`src/rtl/mem_access_unit_pkg.sv`:
```
// Shared definitions for the memory-stage access unit: ALU opcodes,
// datapath width, FSM state encoding and byte-enable constants.
package mem_access_unit_pkg;

    localparam int REG_SIZE = 32;

    localparam logic [7:0] ALUOP_LDB = 8'h30;
    localparam logic [7:0] ALUOP_LDW = 8'h31;
    localparam logic [7:0] ALUOP_STB = 8'h32;
    localparam logic [7:0] ALUOP_STW = 8'h33;

    localparam logic [3:0] BE_WORD = 4'b1111;
    localparam logic [3:0] BE_BYTE = 4'b0001;

    typedef enum logic [1:0] {
        MEM_STATE_IDLE = 2'd0,
        MEM_STATE_BUSY = 2'd1,
        MEM_STATE_DONE = 2'd2
    } memState_e;

    function automatic logic isMemOp(input logic [7:0] op);
        return (op == ALUOP_LDB) || (op == ALUOP_LDW) ||
               (op == ALUOP_STB) || (op == ALUOP_STW);
    endfunction

    function automatic logic isWordOp(input logic [7:0] op);
        return (op == ALUOP_LDW) || (op == ALUOP_STW);
    endfunction

    function automatic logic isLoadOp(input logic [7:0] op);
        return (op == ALUOP_LDB) || (op == ALUOP_LDW);
    endfunction

endpackage

```
`src/rtl/mem_access_unit_if.sv`:
```
// Data-memory request/acknowledge port. The access unit is the master,
// the memory (or its model) is the slave.
interface mem_access_unit_if;
    import mem_access_unit_pkg::*;

    logic                req;
    logic                we;
    logic [REG_SIZE-1:0] addr;
    logic [3:0]          be;
    logic [REG_SIZE-1:0] wdata;
    logic                ack;
    logic [REG_SIZE-1:0] rdata;

    modport master (
        output req, we, addr, be, wdata,
        input  ack, rdata
    );

    modport slave (
        input  req, we, addr, be, wdata,
        output ack, rdata
    );

endinterface

```
`src/rtl/mem_access_unit_load_extract.sv`:
```
// Selects the addressed byte lane of a read word and extends it to the
// full register width. Kept separate so unsigned/halfword loads can be
// added later without touching the access FSM.
module mem_access_unit_load_extract
    import mem_access_unit_pkg::*;
(
    input  logic [1:0]          lane_i,
    input  logic [7:0]          op_i,
    input  logic [REG_SIZE-1:0] word_i,
    output logic [REG_SIZE-1:0] data_o
);

    logic [7:0] byteSel;

    // Pick the little-endian byte lane, then sign-extend for byte loads.
    always_comb begin
        byteSel = word_i[8*lane_i +: 8];
        data_o  = word_i;
        if (op_i == ALUOP_LDB) begin
            data_o = {{(REG_SIZE-8){byteSel[7]}}, byteSel};
        end
    end

endmodule

```
`src/rtl/mem_access_unit.sv`:
```
// Memory-stage access unit: turns a load/store aluop into a single
// req/ack transaction, steers byte lanes, stalls the pipeline while the
// access is outstanding, and reports misaligned word accesses and timeouts.
module mem_access_unit
    import mem_access_unit_pkg::*;
#(
    parameter int TIMEOUT_CYCLES = 64
) (
    input  logic                clk_i,
    input  logic                reset_i,
    input  logic [7:0]          aluop_i,
    input  logic                valid_i,
    input  logic [REG_SIZE-1:0] addr_i,
    input  logic [REG_SIZE-1:0] wdata_i,
    output logic                stall_o,
    output logic [REG_SIZE-1:0] rdata_o,
    output logic                rdata_valid_o,
    output logic                misalign_o,
    output logic                bus_error_o,
    mem_access_unit_if.master   mem
);

    localparam int               CNT_W    = (TIMEOUT_CYCLES > 1) ? $clog2(TIMEOUT_CYCLES) : 1;
    localparam logic [CNT_W-1:0] CNT_LAST = CNT_W'(TIMEOUT_CYCLES - 1);

    memState_e           state_q, state_d;
    logic [CNT_W-1:0]    timeoutCnt_q, timeoutCnt_d;
    logic                memReq_q, memReq_d;
    logic                memWe_q, memWe_d;
    logic [REG_SIZE-1:0] memAddr_q, memAddr_d;
    logic [3:0]          memBe_q, memBe_d;
    logic [REG_SIZE-1:0] memWdata_q, memWdata_d;
    logic [7:0]          op_q, op_d;
    logic [1:0]          lane_q, lane_d;
    logic [REG_SIZE-1:0] rdata_q, rdata_d;
    logic                rdataValid_q, rdataValid_d;
    logic                misalign_q, misalign_d;
    logic                busError_q, busError_d;

    logic                accept;
    logic                aligned;
    logic [REG_SIZE-1:0] loadData;

    // A new op is taken only when the unit is free; DONE counts as free so
    // back-to-back accesses lose no cycle.
    assign accept  = valid_i && isMemOp(aluop_i) &&
                     ((state_q == MEM_STATE_IDLE) || (state_q == MEM_STATE_DONE));
    assign aligned = !isWordOp(aluop_i) || (addr_i[1:0] == 2'b00);
    assign stall_o = !reset_i && ((accept && aligned) || (state_q == MEM_STATE_BUSY));

    assign mem.req       = memReq_q;
    assign mem.we        = memWe_q;
    assign mem.addr      = memAddr_q;
    assign mem.be        = memBe_q;
    assign mem.wdata     = memWdata_q;
    assign rdata_o       = rdata_q;
    assign rdata_valid_o = rdataValid_q;
    assign misalign_o    = misalign_q;
    assign bus_error_o   = busError_q;

    mem_access_unit_load_extract u_load_extract (
        .lane_i (lane_q),
        .op_i   (op_q),
        .word_i (mem.rdata),
        .data_o (loadData)
    );

    // Next-state logic: launch, hold, complete or abort the memory access.
    always_comb begin
        state_d      = state_q;
        timeoutCnt_d = timeoutCnt_q;
        memReq_d     = memReq_q;
        memWe_d      = memWe_q;
        memAddr_d    = memAddr_q;
        memBe_d      = memBe_q;
        memWdata_d   = memWdata_q;
        op_d         = op_q;
        lane_d       = lane_q;
        rdata_d      = rdata_q;
        rdataValid_d = 1'b0;
        misalign_d   = 1'b0;
        busError_d   = 1'b0;

        case (state_q)
            MEM_STATE_IDLE, MEM_STATE_DONE: begin
                state_d = MEM_STATE_IDLE;
                if (accept && aligned) begin
                    state_d      = MEM_STATE_BUSY;
                    timeoutCnt_d = '0;
                    memReq_d     = 1'b1;
                    memWe_d      = !isLoadOp(aluop_i);
                    memAddr_d    = {addr_i[REG_SIZE-1:2], 2'b00};
                    op_d         = aluop_i;
                    lane_d       = addr_i[1:0];
                    if (aluop_i == ALUOP_STB) begin
                        memBe_d    = BE_BYTE << addr_i[1:0];
                        memWdata_d = {(REG_SIZE/8){wdata_i[7:0]}};
                    end else if (aluop_i == ALUOP_STW) begin
                        memBe_d    = BE_WORD;
                        memWdata_d = wdata_i;
                    end else begin
                        memBe_d    = BE_WORD;
                        memWdata_d = '0;
                    end
                end else if (accept) begin
                    misalign_d = 1'b1;
                end
            end
            MEM_STATE_BUSY: begin
                if (mem.ack) begin
                    state_d      = MEM_STATE_DONE;
                    memReq_d     = 1'b0;
                    rdata_d      = isLoadOp(op_q) ? loadData : rdata_q;
                    rdataValid_d = isLoadOp(op_q);
                end else if (timeoutCnt_q == CNT_LAST) begin
                    state_d    = MEM_STATE_IDLE;
                    memReq_d   = 1'b0;
                    busError_d = 1'b1;
                end else begin
                    timeoutCnt_d = timeoutCnt_q + 1'b1;
                end
            end
            default: begin
                state_d  = MEM_STATE_IDLE;
                memReq_d = 1'b0;
            end
        endcase
    end

    // State and output registers; reset clears everything immediately.
    always_ff @(posedge clk_i or posedge reset_i) begin
        if (reset_i) begin
            state_q      <= MEM_STATE_IDLE;
            timeoutCnt_q <= '0;
            memReq_q     <= 1'b0;
            memWe_q      <= 1'b0;
            memAddr_q    <= '0;
            memBe_q      <= '0;
            memWdata_q   <= '0;
            op_q         <= '0;
            lane_q       <= '0;
            rdata_q      <= '0;
            rdataValid_q <= 1'b0;
            misalign_q   <= 1'b0;
            busError_q   <= 1'b0;
        end else begin
            state_q      <= state_d;
            timeoutCnt_q <= timeoutCnt_d;
            memReq_q     <= memReq_d;
            memWe_q      <= memWe_d;
            memAddr_q    <= memAddr_d;
            memBe_q      <= memBe_d;
            memWdata_q   <= memWdata_d;
            op_q         <= op_d;
            lane_q       <= lane_d;
            rdata_q      <= rdata_d;
            rdataValid_q <= rdataValid_d;
            misalign_q   <= misalign_d;
            busError_q   <= busError_d;
        end
    end

endmodule

```
`src/flat_wrapper.sv`:
```
// flat-port wrapper written by rule: the top's interface ports become plain ports
module mem_access_unit_flat import mem_access_unit_pkg::*;
#(
    parameter int TIMEOUT_CYCLES = 64
)
  (clk_i, reset_i, aluop_i, valid_i, addr_i, wdata_i, stall_o, rdata_o, rdata_valid_o, misalign_o, bus_error_o, mem_req, mem_we, mem_addr, mem_be, mem_wdata, mem_ack, mem_rdata);
  mem_access_unit_if mem_i ();
  input  logic clk_i;
  input  logic reset_i;
  input  logic [7:0] aluop_i;
  input  logic valid_i;
  input  logic [REG_SIZE-1:0] addr_i;
  input  logic [REG_SIZE-1:0] wdata_i;
  output logic stall_o;
  output logic [REG_SIZE-1:0] rdata_o;
  output logic rdata_valid_o;
  output logic misalign_o;
  output logic bus_error_o;
  output wire logic [$bits(mem_i.req)-1:0] mem_req;
  output wire logic [$bits(mem_i.we)-1:0] mem_we;
  output wire logic [$bits(mem_i.addr)-1:0] mem_addr;
  output wire logic [$bits(mem_i.be)-1:0] mem_be;
  output wire logic [$bits(mem_i.wdata)-1:0] mem_wdata;
  input wire logic [$bits(mem_i.ack)-1:0] mem_ack;
  input wire logic [$bits(mem_i.rdata)-1:0] mem_rdata;
  assign mem_req = mem_i.req;
  assign mem_we = mem_i.we;
  assign mem_addr = mem_i.addr;
  assign mem_be = mem_i.be;
  assign mem_wdata = mem_i.wdata;
  assign mem_i.ack = mem_ack;
  assign mem_i.rdata = mem_rdata;
  mem_access_unit #(.TIMEOUT_CYCLES(TIMEOUT_CYCLES)) u_core (.clk_i(clk_i), .reset_i(reset_i), .aluop_i(aluop_i), .valid_i(valid_i), .addr_i(addr_i), .wdata_i(wdata_i), .stall_o(stall_o), .rdata_o(rdata_o), .rdata_valid_o(rdata_valid_o), .misalign_o(misalign_o), .bus_error_o(bus_error_o), .mem(mem_i));
endmodule
```
`config.mk`:
```
export PLATFORM = asap7
export DESIGN_NAME = mem_access_unit_flat
export DESIGN_NICKNAME = d
export VERILOG_FILES = /design/src/rtl/mem_access_unit_pkg.sv /design/src/rtl/mem_access_unit_if.sv /design/src/rtl/mem_access_unit_load_extract.sv /design/src/rtl/mem_access_unit.sv /design/src/flat_wrapper.sv
export SDC_FILE = /design/constraint.sdc
export NUM_CORES = 1
export LEC_CHECK = 0
export ABC_AREA = 1
export BUFFER_PORTS_ARGS = -buffer_cell BUFx2_ASAP7_75t_R
export CAP_MARGIN = 20
export CORE_ASPECT_RATIO = 1.75
export CORE_MARGIN = 1
export CORE_UTILIZATION = 49
export CORNER = WC
export DETAILED_ROUTE_END_ITERATION = 7
export GPL_TIMING_DRIVEN = 0
export PLACE_DENSITY = 0.9
export SLEW_MARGIN = 15
export SYNTH_ARGS = -nofsm -noshare
export SYNTH_HDL_FRONTEND = slang
export SYNTH_SLANG_ARGS = --single-unit
```
`constraint.sdc`:
```
# times in ps, capacitances in fF
create_clock -name clk_i -period 1131 [get_ports clk_i]
set_clock_uncertainty 15 [all_clocks]
set_input_delay 226.2 -clock clk_i [delete_from_list [all_inputs] [get_ports clk_i]]
set_output_delay 226.2 -clock clk_i [all_outputs]
set_load 5 [all_outputs]
```
==> summary.md, run 1 <==
| Metric | Value |
|---|---|
| Min Tclk post-route | 814 ps |
| Relative slew slack | 50.8% |
| Adder-Cell Fraction of Synth Area | 0% |
| FF-to-FF path depth | 7 |
| Max Cap Viol | 0 |
| H-tree Lvls | 4 |
| Post-synth top cells | INVx1, DFFASRHQNx1, NAND2x1, AND2x2, AOI21x1 |
| Ys async rst share | between 90% and 100% |
| Total CTS buffers | 17 |
| Setup_tns | 0 ps |
| Placement Setup Slack | 314 ps |
| Largest family of logic cells by synthesized area | simple AND/OR/NAND/NOR gates |
| Simple-gate share of the synthesized area | roughly a quarter |
| Avg WL per Cell | 1.88 µm |
| Placer Congestion | 0.556 |
| Vias | 7535 |
| Synthesis warning total | 1 |
| Share of cells above drive strength 1 | 33.4% |
| Critical Path Sink Type | output port |
| Fmax | 1.23 GHz |
| Compound-Gate Fraction of Synth Area | between 10% and 20% |
| Startpoint types | input pin |
| R2r setup slk | approximately 700 ps |
| Number of global-route vias before repair | roughly 7400 |
| Detailed Route WL | ~2400 µm |
| Syn Area/Cell | 0.134 µm² |
| Finished Core Util | 65.2% |
| WP data arrival | 572 ps |
| R2r startpoint | u_core.state_q[0] |
| Starting Density | approximately 50% |
| Port bufs | 211 |
| Final ANT Viol Nets | 0 |
| P&R area growth vs syn | 30.4% |
| Largest net degree at the start of global routing | 46 |
| Crit path to | stall_o |
| Non-Filler Instances | 1257 |
| Fillcell total | 1003 |
| Clk slew on worst S/H paths | ~21 ps |
| Hold slack | 70.3 ps |
| Cts hold-fix bufs | 0 |
| Post-synthesis xor/xnor area fraction | 0% |
| Boundary pin count | 214 |
| TritonCTS clock tree | built |
| Final #Nets | 1214 |
| Residual DRC | 0 |
| Drt pass-1 iters | 4 |
| CP startpoint | addr_i[0] |
| Peak supply drop | 1.54 mV |
| Final worst slack | 317 ps |
| Leak pwr | 1410 nW |
| Total core area | 201 µm² |
| Worst-Margin Slew | 157 ps |
| Post-Place Cells | 1225 |
| CTS Buffer Depth | 2 |
| Final hold violation count | 0 |
| Synth area leaders | DFFASRHQNx1, INVx1, AOI21x1, NAND2x1, AND2x2 |
| Power Dens Cells | about 2100 nW/µm² |
| Global-route usage over all layers | 10.9% |
| Antenna diodes | 0 |
| Finished Cell Area | 131 µm² |
| CTS root buf | BUFx4 |
| Hold crit path type | flip-flop to flip-flop |
| First-pass GRT wire length | 3710 µm |
| Area leader, netlist | DFFASRHQNx1 |
| Critical register-to-register path endpoint | u_core.mem.wdata[7] |
| Netlist cell types | 30 |
| # clock sinks | 121 |
| Resize count post-CTS | 0 |
| Count of final setup violators | 0 |
| DR vias/cell | 5.99 |
| Synthesized instance count | 753 |
| Critical path type | input pin to output port |
| RSZ-0062 raised after global routing | no |
| Setup Fix Bufs, Post-CTS | 0 |
| Starting DRT DRC Count | 81 |
| Die H | approximately 21 µm |
| Row cnt | 69 |
| Status | complete, no violations |
| Worst path required time | 890 ps |
| Post-DP Area | 126 µm² |
| Worst-path maximum fanout | 10 |
| Final Max Tran Viols | 0 |
| DIE AREA | 269 µm² |
| Die width | 12.8 µm |
| Ys flop type | DFFASRHQNx1 |
| Synthesized cell area | 101 µm² |
| Most frequent cell after synthesis | INVx1 |
| #FFs+latches synth | 121 |
| Synth top area share | a little under half |
| Pwr Total | approximately 270 µW |
| Final HPWL DP | 1950 µm |
| Seq/Total Area, Yosys | 45.6% |
| Clock insertion delay at the later pin of the skew report | roughly 120 ps |
| Remaining Overflow, GRT | 0 |
| Tcrit/Tclk final | a little under three quarters |
-- area by class of cell --
type	count	area, µm²	area share (%)
clock buffers	20	3.92	2.99
well taps	138	4.02	3.07
clock inverters	12	1.11	0.845
plain buffers	39	3.63	2.77
inverters	170	7.60	5.79
flip-flops and latches	121	45.9	35.0
multi-input cells	421	43.5	33.2
repair buffers	213	16.1	12.3
tie cells	123	5.38	4.10
-- critical path: stages --
cell,delay (ps)
BUFx2,30
INVx1,37
NAND2x2,31
NAND3x2,38
NAND2x2,28
INVx3,33
BUFx2,59
OA21x2,46
BUFx2,42
-- power by group --
group | total, mW | internal, mW | switching [mW]
sequential | 0.0946 | 0.0895 | 0.00476
combinational | 0.0714 | 0.0268 | 0.0436
clock | 0.106 | 0.0608 | 0.0450
-- state kept, by name, indices dropped and copies added, names as in the netlist --
register / flops
u_core.lane_q: 2
u_core.bus_error_o: 1
u_core.rdata_valid_o: 1
u_core.mem.wdata: 32
u_core.rdata_o: 32
u_core.op_q: 8
u_core.misalign_o: 1
u_core.mem.be: 4
u_core.timeoutCnt_q: 6
u_core.state_q: 2
u_core.mem.addr: 30
u_core.mem.we: 1
u_core.mem.req: 1
-- layout by cell type, fill, tap and decap left out --
| cell | count |
|---|---|
| OA21x2 | 14 |
| AOI211x1 | 4 |
| TIELOx1 | 2 |
| INVx6 | 3 |
| BUFx2 | 231 |
| NOR2x2 | 1 |
| NAND3x2 | 3 |
| BUFx24 | 1 |
| AND4x1 | 2 |
| BUFx4 | 2 |
| NAND2x2 | 5 |
| INVx4 | 2 |
| BUFx8 | 2 |
| INVx1 | 164 |
| BUFx3 | 11 |
| INVx2 | 4 |
| OR2x2 | 1 |
| AND3x1 | 42 |
| AOI21x1 | 58 |
| AND2x2 | 60 |
| BUFx6f | 5 |
| NAND3x1 | 9 |
| BUFx10 | 17 |
| BUFx4f | 1 |
| AO21x1 | 49 |
| INVx5 | 4 |
| DFFASRHQNx1 | 121 |
| NOR3x1 | 25 |
| BUFx12f | 1 |
| OAI21x1 | 32 |
| OR3x1 | 10 |
| NAND2x1 | 72 |
| INVx3 | 5 |
| AOI22x1 | 1 |
| TIEHIx1 | 121 |
| NOR2x1 | 33 |
| BUFx16f | 1 |
-- metal layers --
metal | vias to the layer above | global-route usage [%] | routed length, µm
M7 | - | 0 | 0
M6 | 0 | 0 | 0
M5 | 0 | 3.79 | 127
M4 | 130 | 3.77 | 253
M3 | 521 | 25.3 | 1310
M2 | 3989 | 19.7 | 675
M1 | 2895 | - | -
-- how the worst min path moves through the flow --
stage | startpoint | to | slack (ps) | depth (start not counted)
CTS | u_core.mem.req | u_core.mem.req | 70 | 1
finish | u_core.mem.req | u_core.mem.req | 70 | 1
global placement | u_core.mem.req | u_core.mem.req | 69 | 1
global route | u_core.mem.req | u_core.mem.req | 73 | 1
floorplan | u_core.mem.req | u_core.mem.req | 66 | 1
detailed placement | u_core.mem.req | u_core.mem.req | 70 | 1
-- cell families (layout without fill, tap and decap cells) --
kind of cell    count (synthesis)  in the layout
simple gates                  263            263
buf+inv                       209            454
compound gates                158            158
flops                         121            121
other cells                     2            123
Note: power is estimated with default switching activity, not from simulation.
==> run 2: changes to the inputs <==
--- a/config.mk
+++ b/config.mk
@@ -10,11 +10,11 @@
 export CAP_MARGIN = 20
 export CORE_ASPECT_RATIO = 1.75
 export CORE_MARGIN = 1
-export CORE_UTILIZATION = 49
+export CORE_UTILIZATION = 54
 export CORNER = WC
 export DETAILED_ROUTE_END_ITERATION = 7
 export GPL_TIMING_DRIVEN = 0
-export PLACE_DENSITY = 0.9
+export PLACE_DENSITY = 0.93
 export SLEW_MARGIN = 15
 export SYNTH_ARGS = -nofsm -noshare
 export SYNTH_HDL_FRONTEND = slang
==> constraint.sdc (replaced) <==
# times in ps, capacitances in fF
create_clock -name clk_i -period 755 [get_ports clk_i]
set_clock_uncertainty 15 [all_clocks]
set_input_delay 151 -clock clk_i [delete_from_list [all_inputs] [get_ports clk_i]]
set_output_delay 151 -clock clk_i [all_outputs]
set_load 5 [all_outputs]
==> run 2 against run 1 <==
Wire length decreased by 0.93%. Sequential share of layout area hardly changed. Count of clock-buffer cells in the layout increased by 4. Clock power is 52% higher. First-iteration DRC count up 17%. Via count fell by 0.49%. Sequential power grew 50%. Utilization rose by 6.6 points. Sequential cell count did not move. Critical path type is now flip-flop to output port. Critical endpoint unchanged.
==> summary.md, run 2 (same netlist as run 1, synthesis figures left out) <==
| Metric | Value |
|---|---|
| Status | complete, no violations |
| Min Tclk post-route | 728 ps |
| Startpoint types | flip-flop |
| Total core area | 183 µm² |
| H-tree Lvls | 4 |
| Cts hold-fix bufs | 0 |
| Relative slew slack | 48.0% |
| DIE AREA | 247 µm² |
| Clock insertion delay at the later pin of the skew report | 122 ps |
| Worst-path maximum fanout | 10 |
| CP startpoint | u_core.state_q[0] |
| Final Max Tran Viols | 0 |
| DR vias/cell | roughly 6.0 |
| Vias | between 7000 and 8000 |
| P&R area growth vs syn | 30.4% |
| Avg WL per Cell | between 1.5 and 2 µm |
| First-pass GRT wire length | 3690 µm |
| Setup Fix Bufs, Post-CTS | 0 |
| Share of cells above drive strength 1 | between 30% and 40% |
| Most frequent cells in the layout | BUFx2, INVx1, DFFASRHQNx1, TIEHIx1, NAND2x1 |
| Hold crit path type | input pin to async pin |
| Max Cap Viol | 0 |
| TritonCTS clock tree | built |
| CTS root buf | BUFx4 |
| # clock sinks | about 120 |
| Leak pwr | 1410 nW |
| RSZ-0062 raised after global routing | no |
| Commonest non-fill, non-tap cell in the layout | BUFx2 |
| Resize count post-CTS | 0 |
| Clk slew on worst S/H paths | between 20 and 25 ps |
| Final HPWL DP | 1950 µm |
| R2r startpoint | u_core.state_q[0] |
| Detailed Route WL | 2340 µm |
| Global-route usage over all layers | 11.8% |
| Worst-Margin Slew | 166 ps |
| Residual DRC | 0 |
| Setup_tns | 0 ps |
| Critical path type | flip-flop to output port |
| Final ANT Viol Nets | 0 |
| Top Usage Layer GRT | M3 |
| Drt pass-1 iters | 4 |
| Count of final setup violators | 0 |
| Port bufs | 211 |
| Starting DRT DRC Count | 95 |
| Total CTS buffers | 17 |
| Final #Nets | approximately 1200 |
| Critical Path Sink Type | output port |
| Largest net degree at the start of global routing | 50 |
| Final worst slack | 27.0 ps |
| Power Dens Cells | 3120 nW/µm² |
| Number of global-route vias before repair | ~7400 |
| Placement Setup Slack | 91.5 ps |
| Boundary pin count | between 200 and 250 |
| Die H | 20.1 µm |
| M3 Usage GRT | 26.8% |
| Fmax | 1.37 GHz |
| Fillcell total | 896 |
| GR Util M4 | 4.33% |
| WP data arrival | between 500 and 600 ps |
| Final hold violation count | 0 |
| Antenna diodes | 0 |
| Tcrit/Tclk final | 96.4% |
| Peak supply drop | a little under 2 mV |
| CTS Buffer Depth | 2 |
| Placer Congestion | 0.570 |
| Starting Density | 55.0% |
| Remaining Overflow, GRT | 0 |
| M2 GRT Util | between 20% and 30% |
| Worst path required time | 589 ps |
| Die width | between 10 and 15 µm |
| Row cnt | 66 |
-- run 2: layer usage --
metal	wire length [µm]	up-vias
M7	0	-
M6	0	0
M5	148	0
M4	260	135
M3	1290	479
M2	642	3989
M1	-	2895
-- run 2: critical path: stages, from the launching register on --
cell         delay, ps
DFFASRHQNx1        111
AND2x2              49
NAND2x1             26
NOR2x2              39
NAND2x2             37
INVx3               31
BUFx2               55
OA21x2              45
BUFx2               43
-- run 2: layout make-up --
| type | instances | area [µm²] | share of cell area, % |
|---|---|---|---|
| buffer | 39 | 3.63 | 2.77 |
| clock buffer | 24 | 4.45 | 3.39 |
| clock inverter | 8 | 0.714 | 0.544 |
| inverter | 170 | 7.60 | 5.79 |
| multi-input combinational | 421 | 43.5 | 33.2 |
| sequential | 121 | 45.9 | 34.9 |
| tap | 132 | 3.85 | 2.93 |
| tie | 123 | 5.38 | 4.10 |
| timing repair buffer | 213 | 16.3 | 12.4 |
-- run 2: per-stage QoR --
step                hold WS (ps)  power (mW)  cells  cell area [µm²]  utilization, %
floorplan                   65.6       0.219    874              106               -
global placement            69.1       0.248   1217              125            68.5
detailed placement          71.9       0.251   1219              126            69.0
CTS                         30.0       0.411   1251              131            71.8
global route                26.3       0.421   1251              131            71.8
finish                      32.0       0.410   1251              131            71.8
-- run 2: where the power goes --
group / switching, mW / internal (mW)
Combinational: 0.0654 / 0.0404
Clock: 0.0630 / 0.0982
Sequential: 0.00713 / 0.134
-- run 2: worst paths after layout --
check / to / slack [ps] / cells after the start
setup / recovery: stall_o / 27 / 8
hold / removal: u_core.rdata_o[8] / 32 / 2
setup reg to reg: u_core.lane_q[1] / 303 / 7
hold reg to reg: u_core.mem.req / 71 / 1
max in group asynchronous: u_core.bus_error_o / 486 / 4
min in group clk_i: u_core.rdata_o[22] / 50 / 3
